===== config.mk =====
export PLATFORM = asap7
export DESIGN_NAME = simple_fsm_run_detect
export DESIGN_NICKNAME = d
export VERILOG_FILES = /design/src/rtl/simple_fsm_pkg.sv /design/src/rtl/simple_fsm_run_chan.sv /design/src/rtl/simple_fsm_run_detect.sv
export SDC_FILE = /design/constraint.sdc
export NUM_CORES = 1
export LEC_CHECK = 0
export ABC_AREA = 0
export ABC_CLOCK_PERIOD_IN_PS = 210
export BUFFER_PORTS_ARGS = -buffer_cell BUFx2_ASAP7_75t_R
export CAP_MARGIN = 5
export CELL_PAD_IN_SITES_DETAIL_PLACEMENT = 0
export CELL_PAD_IN_SITES_GLOBAL_PLACEMENT = 1
export CORE_AREA = 1 1 5.1 5.3
export CORNER = TC
export CTS_CLUSTER_SIZE = 25
export DETAILED_ROUTE_END_ITERATION = 12
export DIE_AREA = 0 0 6.1 6.3
export PLACE_DENSITY = 0.63
export SLEW_MARGIN = 10
export SYNTH_ARGS = -nofsm -noshare
export SYNTH_HDL_FRONTEND = slang
export SYNTH_SLANG_ARGS = --single-unit
export TNS_END_PERCENT = 20

===== constraint.sdc =====
# times in ps, capacitances in fF
create_clock -name Clock -period 210 [get_ports Clock]
set_clock_uncertainty 10 [all_clocks]
set_input_delay 31.5 -clock Clock [delete_from_list [all_inputs] [get_ports Clock]]
set_output_delay 31.5 -clock Clock [all_outputs]
set_load 2 [all_outputs]

===== src/rtl/simple_fsm_pkg.sv =====
// Shared definitions for the run-length detector: state encodings and
// the legal parameter envelope.
package simple_fsm_pkg;

    localparam logic [1:0] ST_IDLE   = 2'b00;
    localparam logic [1:0] ST_COUNT  = 2'b01;
    localparam logic [1:0] ST_DETECT = 2'b10;
    localparam logic [1:0] ST_HOLD   = 2'b11;

    localparam int RUN_LEN_MIN  = 1;
    localparam int RUN_LEN_MAX  = 255;
    localparam int CHANNELS_MIN = 1;
    localparam int CHANNELS_MAX = 32;

    function automatic bit params_legal(input int run_len, input int channels, input int pulse_mode);
        return (run_len >= RUN_LEN_MIN) && (run_len <= RUN_LEN_MAX) &&
               (channels >= CHANNELS_MIN) && (channels <= CHANNELS_MAX) &&
               ((pulse_mode == 0) || (pulse_mode == 1));
    endfunction

endpackage


===== src/rtl/simple_fsm_run_chan.sv =====
// One detector channel: Moore FSM plus saturating run counter.
// z is decoded from the registered state only.
import simple_fsm_pkg::*;

module simple_fsm_run_chan #(
    parameter int  RUN_LEN    = 2,
    parameter int  PULSE_MODE = 0,
    localparam int CW         = $clog2(RUN_LEN + 1)
) (
    input  logic          Clock,
    input  logic          Resetn,
    input  logic          clr,
    input  logic          en,
    input  logic          w,
    output logic          z,
    output logic [CW-1:0] cnt
);

    localparam logic [CW-1:0] CNT_ZERO = CW'(0);
    localparam logic [CW-1:0] CNT_ONE  = CW'(1);
    localparam logic [CW-1:0] CNT_FULL = CW'(RUN_LEN);

    logic [1:0]    state_q;
    logic [1:0]    state_d;
    logic [CW-1:0] cnt_q;
    logic [CW-1:0] cnt_d;

    // Next-state and counter logic; disabled cycles leave everything untouched.
    always_comb begin
        state_d = state_q;
        cnt_d   = cnt_q;
        if (clr) begin
            state_d = ST_IDLE;
            cnt_d   = CNT_ZERO;
        end else if (en) begin
            case (state_q)
                ST_IDLE: begin
                    if (w) begin
                        state_d = (RUN_LEN == 1) ? ST_DETECT : ST_COUNT;
                        cnt_d   = CNT_ONE;
                    end else begin
                        state_d = ST_IDLE;
                        cnt_d   = CNT_ZERO;
                    end
                end
                ST_COUNT: begin
                    if (!w) begin
                        state_d = ST_IDLE;
                        cnt_d   = CNT_ZERO;
                    end else if ((cnt_q + CNT_ONE) == CNT_FULL) begin
                        state_d = ST_DETECT;
                        cnt_d   = CNT_FULL;
                    end else begin
                        state_d = ST_COUNT;
                        cnt_d   = cnt_q + CNT_ONE;
                    end
                end
                ST_DETECT: begin
                    if (!w) begin
                        state_d = ST_IDLE;
                        cnt_d   = CNT_ZERO;
                    end else if (PULSE_MODE != 0) begin
                        state_d = ST_HOLD;
                        cnt_d   = CNT_FULL;
                    end else begin
                        state_d = ST_DETECT;
                        cnt_d   = CNT_FULL;
                    end
                end
                ST_HOLD: begin
                    // HOLD has no meaning in level mode, so treat it as a stray encoding there
                    if (!w || (PULSE_MODE == 0)) begin
                        state_d = ST_IDLE;
                        cnt_d   = CNT_ZERO;
                    end else begin
                        state_d = ST_HOLD;
                        cnt_d   = CNT_FULL;
                    end
                end
                default: begin
                    state_d = ST_IDLE;
                    cnt_d   = CNT_ZERO;
                end
            endcase
        end else begin
            state_d = state_q;
            cnt_d   = cnt_q;
        end
    end

    // State and counter registers.
    always_ff @(posedge Clock or negedge Resetn) begin
        if (!Resetn) begin
            state_q <= ST_IDLE;
            cnt_q   <= CNT_ZERO;
        end else begin
            state_q <= state_d;
            cnt_q   <= cnt_d;
        end
    end

    assign z   = (state_q == ST_DETECT);
    assign cnt = cnt_q;

endmodule


===== src/rtl/simple_fsm_run_detect.sv =====
// Multi-channel run detector: CHANNELS independent run-length FSMs and a
// registered OR of their detect outputs.
import simple_fsm_pkg::*;

module simple_fsm_run_detect #(
    parameter int  RUN_LEN    = 2,
    parameter int  CHANNELS   = 1,
    parameter int  PULSE_MODE = 0,
    localparam int CW         = $clog2(RUN_LEN + 1)
) (
    input  logic                   Clock,
    input  logic                   Resetn,
    input  logic                   clr,
    input  logic                   en,
    input  logic [CHANNELS-1:0]    w,
    output logic [CHANNELS-1:0]    z,
    output logic                   any_z,
    output logic [CHANNELS*CW-1:0] run_cnt
);

    if (!params_legal(RUN_LEN, CHANNELS, PULSE_MODE)) begin : g_bad_params
        $error("simple_fsm_run_detect: parameter out of range");
    end

    logic any_z_q;
    logic any_z_d;

    for (genvar i = 0; i < CHANNELS; i++) begin : g_chan
        simple_fsm_run_chan #(
            .RUN_LEN    (RUN_LEN),
            .PULSE_MODE (PULSE_MODE)
        ) u_chan (
            .Clock  (Clock),
            .Resetn (Resetn),
            .clr    (clr),
            .en     (en),
            .w      (w[i]),
            .z      (z[i]),
            .cnt    (run_cnt[i*CW +: CW])
        );
    end

    // Summary detect is the OR of the channel outputs, one cycle behind them.
    always_comb begin
        any_z_d = |z;
    end

    // Summary detect register.
    always_ff @(posedge Clock or negedge Resetn) begin
        if (!Resetn) begin
            any_z_q <= 1'b0;
        end else begin
            any_z_q <= any_z_d;
        end
    end

    assign any_z = any_z_q;

endmodule


# --- Word level (Yosys, flattened, before mapping) ---
# Cells that the tools add are included.
classes:
  addsub: 1
  n_eq_ne: 4
  n_reduce_logical: 2
  muxes: 12
ops:
  columns: ["cell", "count"]
  rows:
  - ["$mux 2", 9]
  - ["$pmux 2 s4", 2]
  - ["$eq 2x2->1 const B", 3]
  - ["$add 2x1->2 const B", 1]
  - ["$eq 2x1->1 const B", 1]
  - ["$logic_not 2->1", 1]
  - ["$reduce_bool 2->1", 1]
  - ["$mux 1", 1]
totals:
  in_bits: 5
  out_inout_bits: 4
  reg_bits: 5
  elab_cells: 22

# --- Logic depth before layout (Yosys ltp) ---
# Gate-level depths: netlist of the first run.
depth:
  word_depth: 7
  mapped_depth: 3
  depth_no_buf: 3

# --- Cells and area by module ---
# A second synthesis of the first run with hierarchy kept.
hier_totals:
  cells_unflattened: 29
  area_unflattened_um2: 4.010
modules_own_cells:
  columns: ["mod", "cells_each", "seq_area_each_um2", "area_per_inst_um2", "n_inst"]
  rows:
  - ["simple_fsm_run_chan", 26, 1.516, 3.514, 1]
  - ["simple_fsm_run_detect", 3, 0.379, 0.496, 1]

# --- Worst setup path after synthesis of the first run ---
# Ideal clock, no wire load.
synth_timing:
  path_type: "register -> register"
  start: "register g_chan[0].u_chan.cnt_q[0]"
  end: "register g_chan[0].u_chan.state_q[1]"
  path_slack_ps: 33.2
  synth_period_minus_slack_ps: 176.8
  required_ps: 178.2
  path_stages_with_launch: 4
  path_buffers: 0
  arrival_ps: 145.0
  path_cell_list: "DFFASRHQNx1 > OR2x2 > OAI22x1 > AO32x1"
synth_between:
  elab_chain_len: 7
synth_lines:
  columns: ["element", "line", "source"]
  rows:
  - ["from (decl)", "simple_fsm_run_chan.sv:25", "logic [CW-1:0] cnt_q;"]
  - ["from (signal assigned)", "simple_fsm_run_chan.sv:98", "cnt_q <= cnt_d;"]
  - ["$add 2x1->2", "simple_fsm_run_chan.sv:50", "end else if ((cnt_q + CNT_ONE) == CNT_FULL) begin"]
  - ["$eq 2x2->1", "simple_fsm_run_chan.sv:50", null]
  - ["$mux 2", "simple_fsm_run_chan.sv:50", null]
  - ["$mux 2", "simple_fsm_run_chan.sv:47", "if (!w) begin"]
  - ["$pmux 2 s4", "simple_fsm_run_chan.sv:36", "case (state_q)"]
  - ["$mux 2", "simple_fsm_run_chan.sv:35", "end else if (en) begin"]
  - ["$mux 2", "simple_fsm_run_chan.sv:32", "if (clr) begin"]
  - ["to (signal assigned)", "simple_fsm_run_chan.sv:97", "state_q <= state_d;"]
  - ["to (decl)", "simple_fsm_run_chan.sv:23", "logic [1:0] state_q;"]
# No other way between the ends. The select of a mux whose other input is x is not followed.
# A chain may end at the register's enable or synchronous reset.

# --- Final worst setup path of the first run ---
layout_timing:
  start: "register g_chan[0].u_chan.state_q[0]"
  end: "output z"
layout_between:
  elab_chain_len: 1
layout_lines:
  columns: ["element", "line", "source"]
  rows:
  - ["$eq 2x2->1", "simple_fsm_run_chan.sv:102", "assign z = (state_q == ST_DETECT);"]
  - ["to (decl)", "simple_fsm_run_detect.sv:16", "output logic [CHANNELS-1:0] z,"]
# No other way between the ends.

==> key figures, run 1 <==
Critical path
  • CP Max Fanout: 4
  • Critical Path Start Type: register
  • Setup Crit Path Kind: register to primary output
  • Worst Setup End Kind: primary output
  • Worst path required time: 169 ps
  • Critical path arrival: 160 ps

Synthesis
  • Distinct cells, synth: 14
  • Post-synth design cell area: 3.94 um^2
  • Synth top area cells: DFFASRHQNx1, INVx1, AO31x2, AO32x1, OA21x2
  • Warnings from Yosys: 1
  • Post-synthesis cell count: 28
  • Post-synthesis register bit count: 5
  • Top cell type's share of synthesized area: 48.1%
  • Avg Cell Area, Syn: 0.141 um^2
  • Cell taking the most area after synthesis: DFFASRHQNx1
  • Seq/Total Area, Yosys: 48.1%

Finish
  • Area grow syn2layout: 57.0%
  • Nets: 54
  • N_diodes: 0
  • Share of cells above drive strength 1: 47.9%

Timing
  • Final Max Slew Viols: 0
  • Worst Tran Pin Value: 42.2 ps
  • RSZ-0062 raised after global routing: no
  • Max_slew headroom: 86.8%
  • Period utilization: 95.9%
  • Final WS setup: 8.54 ps
  • Setup TNS: 0 ps
  • Fin. Hold Viols: 0
  • Max Freq: 4960 MHz
  • Final setup fails: 0
  • Post-layout min period: 201 ps

Routing
  • Drt pass-1 iters: 2
  • Via count: 314
  • WL M2: 24 um
  • Residual DRC: 0
  • WL M3: 32 um
  • Starting DRT DRC Count: 3
  • Post-route ant nets: 0
  • Max Used Layer: M5
  • Via density: 4.03
  • M4 Routed Length: 9 um
  • DR WL/cell: 0.897 um
  • Routed WL: 70 um

Placement
  • RePlAce Congestion: 0.457
  • Hpwl dp: 60 um
  • Dpl ws: 29.6 ps
  • Buffers on Ports: 8

Floorplanning
  • Row cnt: 15
  • Initial Util: 24.0%
  • Die area: 38.4 um^2
  • Die width: 6.10 um
  • IO Count: 9
  • Core ar.: 16.4 um^2
  • DIE HEIGHT: 6.30 um

Clock tree
  • CTS tree: built
  • Clock tree root buffer cell: BUFx2
  • CTS HTree Levels: 1
  • Reg clk slew, reported paths: 12 ps
  • Post_cts resized: 0
  • Clock sink count: 5
  • Clock buffer depth: 2
  • Worst skew pair latency: 35 ps
  • Cts bufs inserted: 3

Global routing
  • First-pass GRT wire length: 118 um
  • Vias in the first global route: 303
  • Pin count of the biggest net entering global routing: 7
  • Overflow after GRT: 0
  • Overall Global Routing Usage: 2.68%

Status
  • Outcome: completed

Run
  • # Max-Cap Violations: 0

Min path
  • Hold WC Path Type: input port to async pin

Power and ir drop
  • Max VDD drop: 0.00163 V
  • Static Leakage: 0.00417 uW
  • Pwr dens: 9360 nW/um^2
-- placed cells by master, fill, tap and decap left out, drive strengths merged --
cell | synthesis | final
BUF | 0 | 16
INV | 7 | 7
DFFASRHQN | 5 | 5
TIEHI | 1 | 5
AND3 | 2 | 2
AO32 | 2 | 2
NOR2 | 2 | 2
OA21 | 2 | 2
AND2 | 2 | 2
OR2 | 1 | 1
NAND2 | 1 | 1
OAI22 | 1 | 1
AO31 | 1 | 1
OA211 | 1 | 1
-- flip-flops by register name (all words and copies together) (netlist names) --
register               cells
any_z                      1
g_chan.u_chan.cnt          2
g_chan.u_chan.state_q      2
-- layout make-up --
class	instances	area, um^2
Multi-Input combinational cell	15	1.69
Inverter	7	0.306
Tap cell	30	0.875
Clock buffer	4	0.292
Tie cell	5	0.219
Fill cell	92	10.2
Timing Repair Buffer	12	0.904
Sequential cell	5	1.90
-- worst max-delay path, cell delays in order, from the launching register on --
cell and delay (ps):
DFFASRHQNx1 71, AND2x2 32, BUFx2 22
-- per-layer routing --
| metal | GRT usage, % | up-vias |
|---|---|---|
| M6 | 0 | 0 |
| M4 | 2.06 | 5 |
| M2 | 4.73 | 165 |
| M5 | 2.50 | 0 |
| M7 | 0 | - |
| M1 | - | 126 |
| M3 | 4.23 | 18 |
-- cells by family (layout without fill, tap and decap cells) --
kind of cell | Yosys count | after routing | share of synthesized area, %
buf+inv | 7 | 23 | 7.78
other cells | 1 | 5 | 1.11
simple gates | 8 | 8 | 19.3
flops | 5 | 5 | 48.1
compound gates | 7 | 7 | 23.7
-- through the flow --
| step | instances | power, uW | area, um^2 | hold WS [ps] | utilization [%] |
|---|---|---|---|---|---|
| 3_3_place_gp | 71 | 27.7 | 5.66 | 18.3 | 34.5 |
| 6_report | 78 | 57.8 | 6.18 | 10.2 | 37.7 |
| 5_1_grt | 78 | 60.8 | 6.18 | 9.80 | 37.7 |
| 4_1_cts | 78 | 58.5 | 6.18 | 10.7 | 37.7 |
| 2_1_floorplan | 32 | 23.9 | 4.11 | 0.337 | - |
| 3_5_place_dp | 71 | 27.5 | 5.66 | 18.2 | 34.5 |
-- cells in the mapped netlist, drive strengths merged --
cell,n
INV,7
DFFASRHQN,5
AND2,2
AND3,2
AO32,2
NOR2,2
OA21,2
AO31,1
NAND2,1
OA211,1
OAI22,1
OR2,1
TIEHI,1
-- worst paths after layout --
check	from	end	slack (ps)	cells past startpoint
worst max-delay path	g_chan[0].u_chan.state_q[0]	z	9	2
worst min-delay path	Resetn	any_z	10	3
worst max register to register	g_chan[0].u_chan.state_q[1]	g_chan[0].u_chan.state_q[0]	27	4
worst min register to register	g_chan[0].u_chan.state_q[1]	any_z	64	2
max in group asynchronous	Resetn	g_chan[0].u_chan.cnt[0]	165	3
min in group Clock	clr	g_chan[0].u_chan.state_q[0]	19	3
-- what timing repair did --
item / CTS / global route
hold buffers: 2 / 0
hold endpoints to repair: 5 / 0
setup buffers: 1 / 0
setup endpoints to repair: 1 / 0
-- power breakdown --
part	switching, uW	internal, uW
clock network	11.0	19.0
logic	4.92	4.90
registers	0.599	17.4
total	16.5	41.3
Note: power is estimated with default switching activity, not from simulation.
==> run 2, diff against run 1 <==
ABC_CLOCK_PERIOD_IN_PS = 164   (was 210)
PLACE_DENSITY = 0.65   (was 0.63)
clock period = 164 ps   (was 210 ps; I/O delays follow)
==> run 2 against run 1 <==
- the run now ends with negative setup slack unresolved
- final cell count up 6.4%
- sequential power up 28%
- sequential share of layout area down 2.8 points
- worst hold slack worse by 7.3 ps
- first-iteration DRC count unchanged
- worst setup slack worse by 33 ps
- register-to-register slack worse by 45 ps
- via count up 3.8%
- routed wire length unchanged
- flip-flop and latch count unchanged
- critical path type unchanged
- critical endpoint unchanged
- largest cell class unchanged
- highest routed layer unchanged
==> key figures, run 2 (synthesized netlist as in run 1, its figures left out) <==
Global routing
  • Vias in the first global route: 345 (+14%)
  • Overflow after GRT: 0 (unchanged)
  • Overall Global Routing Usage: 2.76% (+0.079 points)
  • Pin count of the biggest net entering global routing: 7 (unchanged)
  • First-pass GRT wire length: 128 um (+8.5%)

Routing
  • Drt pass-1 iters: 2 (unchanged)
  • Via density: 3.93 (-2.4%)
  • Starting DRT DRC Count: 3 (unchanged)
  • Post-route ant nets: 0 (unchanged)
  • Residual DRC: 0 (unchanged)
  • Via count: 326 (+3.8%)
  • DR WL/cell: 0.843 um (-6.0%)
  • Routed WL: 70 um (unchanged)

Timing
  • Worst Tran Pin Value: 37.1 ps (-5.08 ps)
  • Final setup fails: 7 (+7)
  • Final Max Slew Viols: 0 (unchanged)
  • Final WS setup: -24.5 ps (-33.1 ps)
  • Fin. Hold Viols: 0 (unchanged)
  • Period utilization: 115%
  • Max Freq: 5300 MHz
  • Post-layout min period: 189 ps
  • RSZ-0062 raised after global routing: yes
  • Hold_ws: 2.85 ps (-7.32 ps)
  • Max_slew headroom: 88.4% (+1.6 points)

Placement
  • RePlAce Congestion: 0.458 (+0.11%)
  • Hpwl dp: 60.4 um (+0.67%)
  • Buffers on Ports: 8 (unchanged)

Finish
  • Finished Core Util: 41.5% (+3.8 points)
  • Area grow syn2layout: 72.9%
  • Nets: 59 (+9.3%)
  • N_diodes: 0 (unchanged)
  • Most common cell after layout, fill and taps aside: BUFx2
  • Share of cells above drive strength 1: 56.6% (+8.7 points)
  • Most frequent cells in the layout: BUFx2, BUFx3, INVx1, DFFASRHQNx1, TIEHIx1

Power and ir drop
  • Max VDD drop: 0.00165 V (+1.1%)
  • Pwr dens: 11300 nW/um^2 (+20%)
  • Static Leakage: 0.00564 uW (+35%)
  • Pwr Total: 76.7 uW (+33%)

Clock tree
  • Worst skew pair latency: 35 ps (about the same)
  • Clock buffer depth: 2 (unchanged)
  • Clock tree root buffer cell: BUFx2
  • Reg clk slew, reported paths: 12 ps (about the same)
  • Cts bufs inserted: 3 (unchanged)
  • Clock sink count: 5 (unchanged)
  • CTS tree: built
  • CTS HTree Levels: 1 (unchanged)

Critical path
  • Setup Crit Path Kind: register to primary output
  • R2r setup slk: -17 ps (-44 ps)
  • Critical path arrival: 154 ps (-6 ps)
  • Slowest stage cell, crit path: DFFASRHQNx1
  • Worst path required time: 129 ps (-39 ps)
  • CP Max Fanout: 2 (-2)
  • Worst Setup End Kind: primary output
  • Endpoint of the lowest-slack register-to-register path: g_chan[0].u_chan.state_q[0]
  • Slowest stage delay, CP: 60 ps (-11 ps)
  • Critical R2R Launch: g_chan[0].u_chan.state_q[1]
  • Crit path to: z
  • Critical path launch point: g_chan[0].u_chan.state_q[1]
  • Critical Path Start Type: register
  • CP Buf/Inv Count: 2 (+1)
  • Largest delay share family, worst path: flip-flops
  • Cells along the critical path: INVx1 > AND2x2 > BUFx6f
  • Reg2Reg Depth: 4 (unchanged)
  • WP depth: 3 (+1)

Floorplanning
  • IO Count: 9 (unchanged)
  • Row cnt: 15 (unchanged)
  • Die width: 6.10 um (unchanged)
  • DIE HEIGHT: 6.30 um (unchanged)
  • Die area: 38.4 um^2 (unchanged)
  • Initial Util: 24.0% (unchanged)
  • Core ar.: 16.4 um^2 (unchanged)

Min path
  • Hold WC Path Type: input port to async pin

Status
  • Failing checks: negative setup slack
  • Outcome: finished with violations

Run
  • # Max-Cap Violations: 0 (unchanged)
## run 2: metrics by stage
stage               std cells  setup WS [ps]  setup TNS (ps)  cell area, um^2
global route               83          -31.0            -132             6.81
finish                     83          -24.5           -97.4             6.81
detailed placement         75          -12.9           -44.9             6.01
floorplan                  32          -12.0           -37.9             4.11
CTS                        83          -26.2            -106             6.68
global placement           75          -13.5           -46.3             6.01
## run 2: metal layers
metal	GRT usage, %	wire [um]	up-vias
M1	-	-	136
M2	5.27	24	162
M3	4.80	31	21
M4	1.03	10	7
M5	2.61	4	0
M6	0	0	0
M7	0	0	-
## run 2: what timing repair did
| item | 4_1_cts | 5_1_grt |
|---|---|---|
| resized for setup | 4 | 3 |
| setup buffers | 2 | 0 |
| pin swaps | 3 | 0 |
| setup endpoints to repair | 7 | 7 |
| hold buffers | 2 | 0 |
| endpoints found under the hold margin | 5 | 0 |
## run 2: tightest hold or removal path, delay by kind of cell
family	cells	cell delay (ps)
buffers and inverters	3	52
## run 2: final cells by class
class                           instances  area [um^2]
Multi-Input combinational cell         15         1.69
Fill cell                              91         9.59
Inverter                                7        0.335
Tap cell                               30        0.875
Sequential cell                         5         1.90
Clock buffer                            4        0.292
Tie cell                                5        0.219
Timing Repair Buffer                   17         1.50
## run 2: worst min path at each step
stage	from	end	slack (ps)	cells after the start
4_1_cts	Resetn	any_z	3	3
3_5_place_dp	Resetn	g_chan[0].u_chan.state_q[0]	11	1
6_report	Resetn	any_z	3	3
2_1_floorplan	Resetn	any_z	-7	0
5_1_grt	Resetn	any_z	4	3
3_3_place_gp	Resetn	g_chan[0].u_chan.state_q[0]	11	1
## run 2: where the power goes
group          total [uW]  leakage [uW]  internal (uW)  switching (uW)
logic                14.8       0.00464           7.96            6.85
clock network        38.9      0.000273           24.4            14.6
registers            23.0      0.000727           22.3           0.691
==> run 3, diff against run 2 <==
==> constraint.sdc (replaced) <==
# times in ps, capacitances in fF
create_clock -name Clock -period 164 [get_ports Clock]
set_clock_uncertainty 10 [all_clocks]
set_input_delay 8.2 -clock Clock [delete_from_list [all_inputs] [get_ports Clock]]
set_output_delay 8.2 -clock Clock [all_outputs]
set_load 2 [all_outputs]
==> run 3 against run 2 <==
- the run still ends with negative setup slack unresolved
- final cell count up 2.4%
- first-iteration DRC count shrank 100%
- critical endpoint unchanged
- sequential power barely moved
- worst hold slack worse by 1.6 ps
- flip-flop and latch count is the same
- largest cell class unchanged
==> key figures, run 3 (synthesized netlist as in run 1, its figures left out) <==
Clock tree
  • Reg clk slew, reported paths: 13 ps (about the same)
  • Clock buffer depth: 2 (unchanged)
  • Cts bufs inserted: 3 (unchanged)
  • Worst skew pair latency: 36 ps (about the same)
  • CTS tree: built
  • Clock tree root buffer cell: BUFx2
  • Clock sink count: 5 (unchanged)
  • CTS HTree Levels: 1 (unchanged)

Timing
  • Final Max Slew Viols: 0 (unchanged)
  • Post-layout min period: 184 ps (-4.79 ps)
  • Max Freq: 5440 MHz (+2.6%)
  • Final WS setup: -19.7 ps (+4.79 ps)
  • RSZ-0062 raised after global routing: yes
  • Max_slew headroom: 87.5% (-0.96 points)
  • Fin. Hold Viols: 0 (unchanged)
  • Worst Tran Pin Value: 40.2 ps (+3.09 ps)
  • Period utilization: 112% (-2.9 points)
  • Final setup fails: 6 (-1)

Routing
  • Starting DRT DRC Count: 0 (-3)
  • Post-route ant nets: 0 (unchanged)
  • DR WL/cell: 0.906 um (+7.4%)
  • Drt pass-1 iters: 1 (-1)
  • WL M2: 26 um (+8.3%)
  • Routed WL: 77 um (+10%)
  • Via count: 354 (+8.6%)
  • M4 Routed Length: 9 um (-10%)
  • Residual DRC: 0 (unchanged)
  • Via density: 4.16 (+6.0%)
  • WL M3: 34 um (+9.7%)

Floorplanning
  • Die area: 38.4 um^2 (unchanged)
  • Die width: 6.10 um (unchanged)
  • Core ar.: 16.4 um^2 (unchanged)
  • IO Count: 9 (unchanged)
  • Initial Util: 24.0% (unchanged)
  • Row cnt: 15 (unchanged)
  • DIE HEIGHT: 6.30 um (unchanged)

Finish
  • Design area: 7.00 um^2 (+2.8%)
  • Share of cells above drive strength 1: 60.0% (+3.4 points)
  • Nets: 61 (+3.4%)
  • Most common cell after layout, fill and taps aside: BUFx2
  • N_diodes: 0 (unchanged)
  • Area grow syn2layout: 77.8%
  • Post-Layout Cell Count: 85 (+2.4%)
  • Most frequent cells in the layout: BUFx2, BUFx3, DFFASRHQNx1, TIEHIx1, INVx1

Global routing
  • Overflow after GRT: 0 (unchanged)
  • Overall Global Routing Usage: 2.97% (+0.21 points)
  • First-pass GRT wire length: 137 um (+7.0%)
  • Vias in the first global route: 363 (+5.2%)
  • Pin count of the biggest net entering global routing: 7 (unchanged)

Power and ir drop
  • Static Leakage: 0.00589 uW (+4.3%)
  • Pwr dens: 11200 nW/um^2 (-0.54%)
  • Max VDD drop: 0.00196 V (+19%)

Critical path
  • CP Buf/Inv Count: 3 (+1)
  • Slowest stage delay, CP: 60 ps (about the same)
  • CP Max Fanout: 2 (unchanged)
  • Setup Crit Path Kind: register to primary output
  • Critical Path Start Type: register
  • Worst path required time: 146 ps (+16 ps)
  • Largest delay share family, worst path: flip-flops
  • Cells along the critical path: BUFx3 > INVx2 > AND2x4 > BUFx6f
  • Critical path arrival: 166 ps (+12 ps)
  • Slowest stage cell, crit path: DFFASRHQNx1
  • Worst Setup End Kind: primary output

Placement
  • Buffers on Ports: 8 (unchanged)
  • Hpwl dp: 63 um (+4.3%)
  • Placed cell count: 73 (-2.7%)
  • RePlAce Congestion: 0.458 (+0.13%)
  • Post-place instance area: 5.83 um^2 (-2.9%)
  • Dpl ws: -8.59 ps (+4.26 ps)

Status
  • Outcome: finished with violations
  • Failing checks: negative setup slack

Run
  • # Max-Cap Violations: 0 (unchanged)

Min path
  • Hold WC Path Type: input port to async pin
## run 3: cell count changes in the layout (fill, tap and decap cells not counted), sizes merged
cell,previous run,this run
BUF,21,23
## run 3: through the flow
step | utilization [%] | hold WS [ps] | total power (uW) | setup TNS (ps)
after global placement | 35.6 | -4.93 | 36.1 | -34.2
after detailed placement | 35.6 | -5.02 | 36.0 | -31.1
after floorplan | - | -23.0 | 30.6 | -37.9
after CTS | 42.0 | 1.38 | 78.9 | -69.8
final | 42.7 | 1.21 | 78.4 | -67.8
after global routing | 42.7 | 1.97 | 81.5 | -94.5
## run 3: worst paths after layout
kind                       slack (ps)                        start                          end  cells past startpoint
setup / recovery                  -20  g_chan[0].u_chan.state_q[1]                            z                      4
hold / removal                      1                       Resetn                        any_z                      4
setup reg to reg                  -16  g_chan[0].u_chan.state_q[1]  g_chan[0].u_chan.state_q[0]                      4
hold reg to reg                    68  g_chan[0].u_chan.state_q[0]                        any_z                      1
max in group asynchronous         127                       Resetn      g_chan[0].u_chan.cnt[0]                      4
min in group Clock                  2                           en      g_chan[0].u_chan.cnt[0]                      3
## run 3: routing by layer
metal	track usage [%]	up-vias	share of wire [%]
M7	0	-	0
M4	1.15	6	12
M6	0	0	0
M5	3.16	0	6.5
M1	-	140	-
M2	5.48	187	34
M3	5.04	21	44
## run 3: worst min-delay path, delay by kind of cell
kind	cells	cell delay, ps
buf+inv	4	67
## run 3: what timing repair did
action | 4_1_cts | 5_1_grt
hold endpoints to repair | 9 | 0
pin swaps | 2 | 0
hold buffers | 5 | 0
setup endpoints to repair | 6 | 7
setup buffers | 2 | 1
gates resized for setup | 8 | 1
## run 3: final cells by class
class / count / area, um^2
fill: 89 / 9.40
tap: 30 / 0.875
clock buffer: 4 / 0.292
inverter: 7 / 0.350
sequential: 5 / 1.90
tie: 5 / 0.219
timing repair buffer: 19 / 1.62
multi-input combinational: 15 / 1.75
## run 3: where the power goes
part / switching, uW / internal, uW / total [uW]
combinational: 7.20 / 8.43 / 15.6
sequential: 0.749 / 22.3 / 23.0
clock: 15.4 / 24.4 / 39.8
